<file path="src/rtl/traffic_phase_sequencer.sv">
// Timed Moore controller for per-lane green/yellow lamps with day phases, night flash,
// latched pedestrian walk and emergency preemption; lamps not lit green or yellow are red.
module traffic_phase_sequencer #(
  parameter int LANES         = 8,
  parameter int PHASES        = 4,
  parameter int GREEN_CYCLES  = 20,
  parameter int YELLOW_CYCLES = 4,
  parameter int CLEAR_CYCLES  = 2,
  parameter int PED_CYCLES    = 10,
  parameter int CNT_W         = 8
) (
  input  logic                     clk,
  input  logic                     rst,
  input  logic                     timeSignal,
  input  logic                     pedSignal,
  input  logic                     emgSignal,
  input  logic [LANES-1:0]         emgLane,
  input  logic [PHASES*LANES-1:0]  phaseMask,
  output logic [LANES-1:0]         greenOut,
  output logic [LANES-1:0]         yellowOut,
  output logic                     walkOut,
  output logic [1:0]               trafficMode
);

  localparam int PH_W = (PHASES > 1) ? $clog2(PHASES) : 1;

  localparam logic [CNT_W-1:0] GRN_LD = CNT_W'(GREEN_CYCLES - 1);
  localparam logic [CNT_W-1:0] YEL_LD = CNT_W'(YELLOW_CYCLES - 1);
  localparam logic [CNT_W-1:0] CLR_LD = CNT_W'(CLEAR_CYCLES - 1);
  localparam logic [CNT_W-1:0] PED_LD = CNT_W'(PED_CYCLES - 1);
  localparam logic [PH_W-1:0]  PH_LAST = PH_W'(PHASES - 1);

  typedef enum logic [2:0] {
    ST_GREEN       = 3'd0,
    ST_YELLOW      = 3'd1,
    ST_CLEAR       = 3'd2,
    ST_PED_WALK    = 3'd3,
    ST_EMG_HOLD    = 3'd4,
    ST_NIGHT_FLASH = 3'd5
  } state_t;

  state_t            state_q, state_d;
  logic [PH_W-1:0]   phase_q, phase_d;
  logic [CNT_W-1:0]  timer_q, timer_d;
  logic              ped_pending_q, ped_pending_d;
  logic              blink_q, blink_d;
  logic [LANES-1:0]  green_q, green_d;
  logic [LANES-1:0]  yellow_q, yellow_d;
  logic              walk_q, walk_d;
  logic [1:0]        mode_q, mode_d;
  logic              timer_done_s;
  logic [LANES-1:0]  mask_s [PHASES];

  for (genvar gp = 0; gp < PHASES; gp++) begin : g_mask
    assign mask_s[gp] = phaseMask[gp*LANES +: LANES];
  end

  assign timer_done_s = (timer_q == {CNT_W{1'b0}});

  // Next-state, timer, phase, pedestrian latch and blink logic
  always_comb begin
    state_d       = state_q;
    phase_d       = phase_q;
    timer_d       = timer_q - CNT_W'(1);
    blink_d       = blink_q;
    ped_pending_d = ped_pending_q | (pedSignal & (state_q != ST_PED_WALK));
    case (state_q)
      ST_GREEN: begin
        if (emgSignal || timer_done_s) begin
          state_d = ST_YELLOW;
          timer_d = YEL_LD;
        end else begin
          state_d = ST_GREEN;
        end
      end
      ST_YELLOW: begin
        if (timer_done_s) begin
          state_d = ST_CLEAR;
          timer_d = CLR_LD;
          phase_d = (phase_q == PH_LAST) ? {PH_W{1'b0}} : phase_q + PH_W'(1);
        end else begin
          state_d = ST_YELLOW;
        end
      end
      ST_CLEAR: begin
        // Exit priority: emergency, then pedestrian, then night, then day green
        if (!timer_done_s) begin
          state_d = ST_CLEAR;
        end else if (emgSignal) begin
          state_d = ST_EMG_HOLD;
          timer_d = {CNT_W{1'b0}};
        end else if (ped_pending_q) begin
          state_d       = ST_PED_WALK;
          timer_d       = PED_LD;
          ped_pending_d = 1'b0;
        end else if (timeSignal) begin
          state_d = ST_NIGHT_FLASH;
          timer_d = YEL_LD;
          blink_d = 1'b1;
        end else begin
          state_d = ST_GREEN;
          timer_d = GRN_LD;
        end
      end
      ST_PED_WALK: begin
        if (emgSignal) begin
          state_d       = ST_CLEAR;
          timer_d       = CLR_LD;
          ped_pending_d = 1'b1;
        end else if (timer_done_s) begin
          state_d = ST_CLEAR;
          timer_d = CLR_LD;
        end else begin
          state_d = ST_PED_WALK;
        end
      end
      ST_EMG_HOLD: begin
        if (emgSignal) begin
          state_d = ST_EMG_HOLD;
          timer_d = timer_q;
        end else begin
          state_d = ST_CLEAR;
          timer_d = CLR_LD;
        end
      end
      ST_NIGHT_FLASH: begin
        if (emgSignal) begin
          state_d = ST_CLEAR;
          timer_d = CLR_LD;
          blink_d = 1'b0;
        end else if (!timeSignal) begin
          state_d = ST_CLEAR;
          timer_d = CLR_LD;
          phase_d = {PH_W{1'b0}};
          blink_d = 1'b0;
        end else if (timer_done_s) begin
          timer_d = YEL_LD;
          blink_d = ~blink_q;
        end else begin
          state_d = ST_NIGHT_FLASH;
        end
      end
      default: begin
        state_d = ST_CLEAR;
        timer_d = CLR_LD;
      end
    endcase
  end

  // Lamp decode of the upcoming state, registered so lamps follow the state register
  always_comb begin
    green_d  = {LANES{1'b0}};
    yellow_d = {LANES{1'b0}};
    walk_d   = 1'b0;
    mode_d   = 2'b00;
    case (state_d)
      ST_GREEN:       green_d  = mask_s[phase_d];
      ST_YELLOW:      yellow_d = mask_s[phase_d];
      ST_CLEAR:       mode_d   = 2'b00;
      ST_PED_WALK: begin
        walk_d = 1'b1;
        mode_d = 2'b10;
      end
      ST_EMG_HOLD: begin
        green_d = emgLane;
        mode_d  = 2'b11;
      end
      ST_NIGHT_FLASH: begin
        yellow_d = {LANES{blink_d}};
        mode_d   = 2'b01;
      end
      default:        mode_d   = 2'b00;
    endcase
  end

  // State, timer and lamp registers with synchronous reset into all-red clearance
  always_ff @(posedge clk) begin
    if (rst) begin
      state_q       <= ST_CLEAR;
      phase_q       <= {PH_W{1'b0}};
      timer_q       <= CLR_LD;
      ped_pending_q <= 1'b0;
      blink_q       <= 1'b0;
      green_q       <= {LANES{1'b0}};
      yellow_q      <= {LANES{1'b0}};
      walk_q        <= 1'b0;
      mode_q        <= 2'b00;
    end else begin
      state_q       <= state_d;
      phase_q       <= phase_d;
      timer_q       <= timer_d;
      ped_pending_q <= ped_pending_d;
      blink_q       <= blink_d;
      green_q       <= green_d;
      yellow_q      <= yellow_d;
      walk_q        <= walk_d;
      mode_q        <= mode_d;
    end
  end

  assign greenOut    = green_q;
  assign yellowOut   = yellow_q;
  assign walkOut     = walk_q;
  assign trafficMode = mode_q;

endmodule

</file>
<file path="config.mk">
export PLATFORM = asap7
export DESIGN_NAME = traffic_phase_sequencer
export DESIGN_NICKNAME = d
export VERILOG_FILES = /design/src/rtl/traffic_phase_sequencer.sv
export SDC_FILE = /design/constraint.sdc
export NUM_CORES = 1
export LEC_CHECK = 0
export BUFFER_PORTS_ARGS = -buffer_cell BUFx4_ASAP7_75t_R
export CAP_MARGIN = 10
export CORE_MARGIN = 1.5
export CORE_UTILIZATION = 45
export CORNER = WC
export DETAILED_ROUTE_END_ITERATION = 7
export GPL_ROUTABILITY_DRIVEN = 0
export PLACE_DENSITY = 0.73
export SKIP_CTS_REPAIR_TIMING = 1
export SLEW_MARGIN = 20
export SYNTH_ARGS = -nofsm -noshare
export SYNTH_HDL_FRONTEND = slang
export SYNTH_SLANG_ARGS = --single-unit
</file>
<file path="constraint.sdc">
# times in ps, capacitances in fF
create_clock -name clk -period 498 [get_ports clk]
set_input_delay 74.7 -clock clk [delete_from_list [all_inputs] [get_ports clk]]
set_output_delay 74.7 -clock clk [all_outputs]
set_load 1 [all_outputs]
</file>
==> out/summary.txt <==
Status: complete, no violations
Post-synthesis sequential area ratio: 30.17%
Vias post-DR: 2905
Post-synthesis cell type count: 32
Routed Antenna Nets: 0
Commonest cells after routing, fill and taps aside: BUFx4, AO21x1, INVx1, DFFHQNx1, AND3x1
Clock skew: 8.873 ps
Leading cell type in the layout, fill and taps excluded: BUFx4
Area Overhead vs Synth: 29.33%
Worst hold stages: 2
Max clock buf depth: 2
Max_slew headroom: 68.31%
Core area: 71.41 um^2
Crit path launch type: flop
Worst-margin pin slew: 101.4 ps
CP endpoint kind: flop
First-pass GRT wire length: 1.275 mm
P_sw: 128.7 uW
Number of diodes: 0
Clock share of power: 11.6%
Setup repair after global routing missed its margin: false
Clock Latency Late Sink: 79 ps
Leakage: 0.5900 uW
Drt first pass iters: 4
Die Wd: 11.55 um
Die area: 133.3 um^2
Async SR Flop Fraction: 0%
Setup CP Type: reg -> reg
Num Clock Sinks: 34
Crit path arrival time: 570 ps
Minimum clock period: 490.5 ps
Drt total wl: 815 um
Sw Share: 36.97%
Setup TNS: 0 ps
Total GRT Usage: 7.264%
Gr ovfl total: 0
Final core occ: 59.51%
Maximum vdd drop: 2413 uV
HPWL after DPL: 664.5 um
Via count of the first global-routing pass: 2658
Post-Synthesis Cells: 289
TritonCTS clock tree: built
Reg power frac: 30.0%
Port bufs: 63
Max-capacitance violation count: 0
Logic pwr share: 58.4%
WL/cell: 1.895 um
Share of layout cells above drive strength 1: 40.76%
Cell Int Power: 218.8 uW
Initial Util: 46.02%
Starting DRC count in detailed routing: 86
Fill cells: 393
# DRC: 0
WP data required: 577 ps
Final nets: 412
Row count: 31
Max Slew Vio Count: 0
Syn Std Cell Area: 32.86 um^2
Fmax: 2039 MHz
Primary FF master, synth: DFFHQNx1
Final Hold Fails: 0
Reg2reg path depth: 8
Vias/cell: 6.756
Pwr dens: 8191 nW/um^2
HP Class: in -> reg
# setup viols final: 0
Reg clk slew, reported paths: 54 ps
Yosys reg bits: 34
Syn avg cell area: 0.1137 um^2
Tcrit/Tclk final: 98.50%
H-Tree Depth: 2
Synth warn: 1
Clock Root Buffer: BUFx2
Crit Path Max Fanout: 16
Largest net degree at the start of global routing: 17
CTS buffer count: 5
Die Ht: 11.55 um
Ports: 64
Syn Nets: 334
[synthesized netlist by cell type (all sizes together), types with 3 or more instances]
cell | n | area share [%]
AOI21 | 5 | 1.8
AO32 | 4 | 1.4
AO221 | 3 | 1.3
AND4 | 16 | 5.0
AO21 | 38 | 10
OR3 | 20 | 5.3
BUF | 21 | 5.3
NOR2 | 5 | 1.3
AND5 | 3 | 2.1
OA21 | 12 | 3.7
OR2 | 11 | 2.9
NAND2 | 12 | 3.2
AND2 | 16 | 4.3
AND3 | 30 | 8.0
OR4 | 4 | 1.2
INV | 37 | 4.9
DFFHQN | 34 | 30
OAI21 | 5 | 1.8
[through the flow]
stage	instance area, um^2	total power [uW]	std cells	hold slack, ps	setup WS [ps]
2_1_floorplan	32.86	262.4	289	87.42	0.4424
3_3_place_gp	41.47	305.5	420	103.1	20.15
3_5_place_dp	41.47	306.2	420	101.9	15.03
4_1_cts	42.22	344.3	428	17.25	2.448
5_1_grt	42.50	359.4	430	16.72	1.214
6_report	42.50	348.1	430	19.27	7.454
[registers in the layout (all words and copies together) (netlist names)]
signal         count
state_q            3
blink_q            1
greenOut           8
yellowOut          8
trafficMode        2
ped_pending_q      1
phase_q            2
walkOut            1
timer_q            8
[layout make-up]
cell class / instances / area [um^2] / area share, %
Multi-Input combinational cell: 197 / 19.62 / 46.18
Sequential cell: 34 / 9.914 / 23.33
Timing Repair Buffer: 92 / 8.763 / 20.62
Tap cell: 62 / 1.808 / 4.254
Inverter: 37 / 1.633 / 3.842
Clock buffer: 8 / 0.7582 / 1.784
[worst max-delay path, cell delays in order (launching register included)]
cell and delay (ps):
DFFHQNx1 124, BUFx2 58, NAND3x1 33, AO21x2 43, BUFx3 47, NAND2x1 20, OR4x1 54, OA211x2 61
AO32x1 48
[layer usage]
layer	global-route usage [%]	routed length, um
M7	0	0
M6	0	0
M5	3.050	47
M4	1.773	104
M3	12.83	352
M2	17.90	311
[power by group through the flow]
stage / clock network [uW] / logic [uW] / registers (uW)
floorplan: 0 / 156 / 106
global placement: 0 / 198 / 108
detailed placement: 0 / 198 / 108
CTS: 40.9 / 199 / 105
global route: 42.8 / 211 / 106
finish: 40.3 / 203 / 105
[logic make-up after synthesis]
kind of cell | share of synthesized area (%)
XOR/XNOR | 0.4880
flip-flops | 30.17
AO/OA/AOI/OAI | 24.27
buffers and inverters | 10.20
AND/OR/NAND/NOR | 34.87
[final timing paths]
check / start / to / slack [ps]
setup reg to reg: state_q[2]$_SDFF_PP0_ / greenOut[5]$_SDFF_PP0_ / 7
hold reg to reg: timer_q[7]$_SDFFE_PP0P_ / timer_q[7]$_SDFFE_PP0P_ / 104
hold / removal: rst / timer_q[3]$_SDFFE_PP0P_ / 19
setup / recovery: state_q[2]$_SDFF_PP0_ / greenOut[5]$_SDFF_PP0_ / 7
Note: power is estimated with default switching activity, not from simulation.
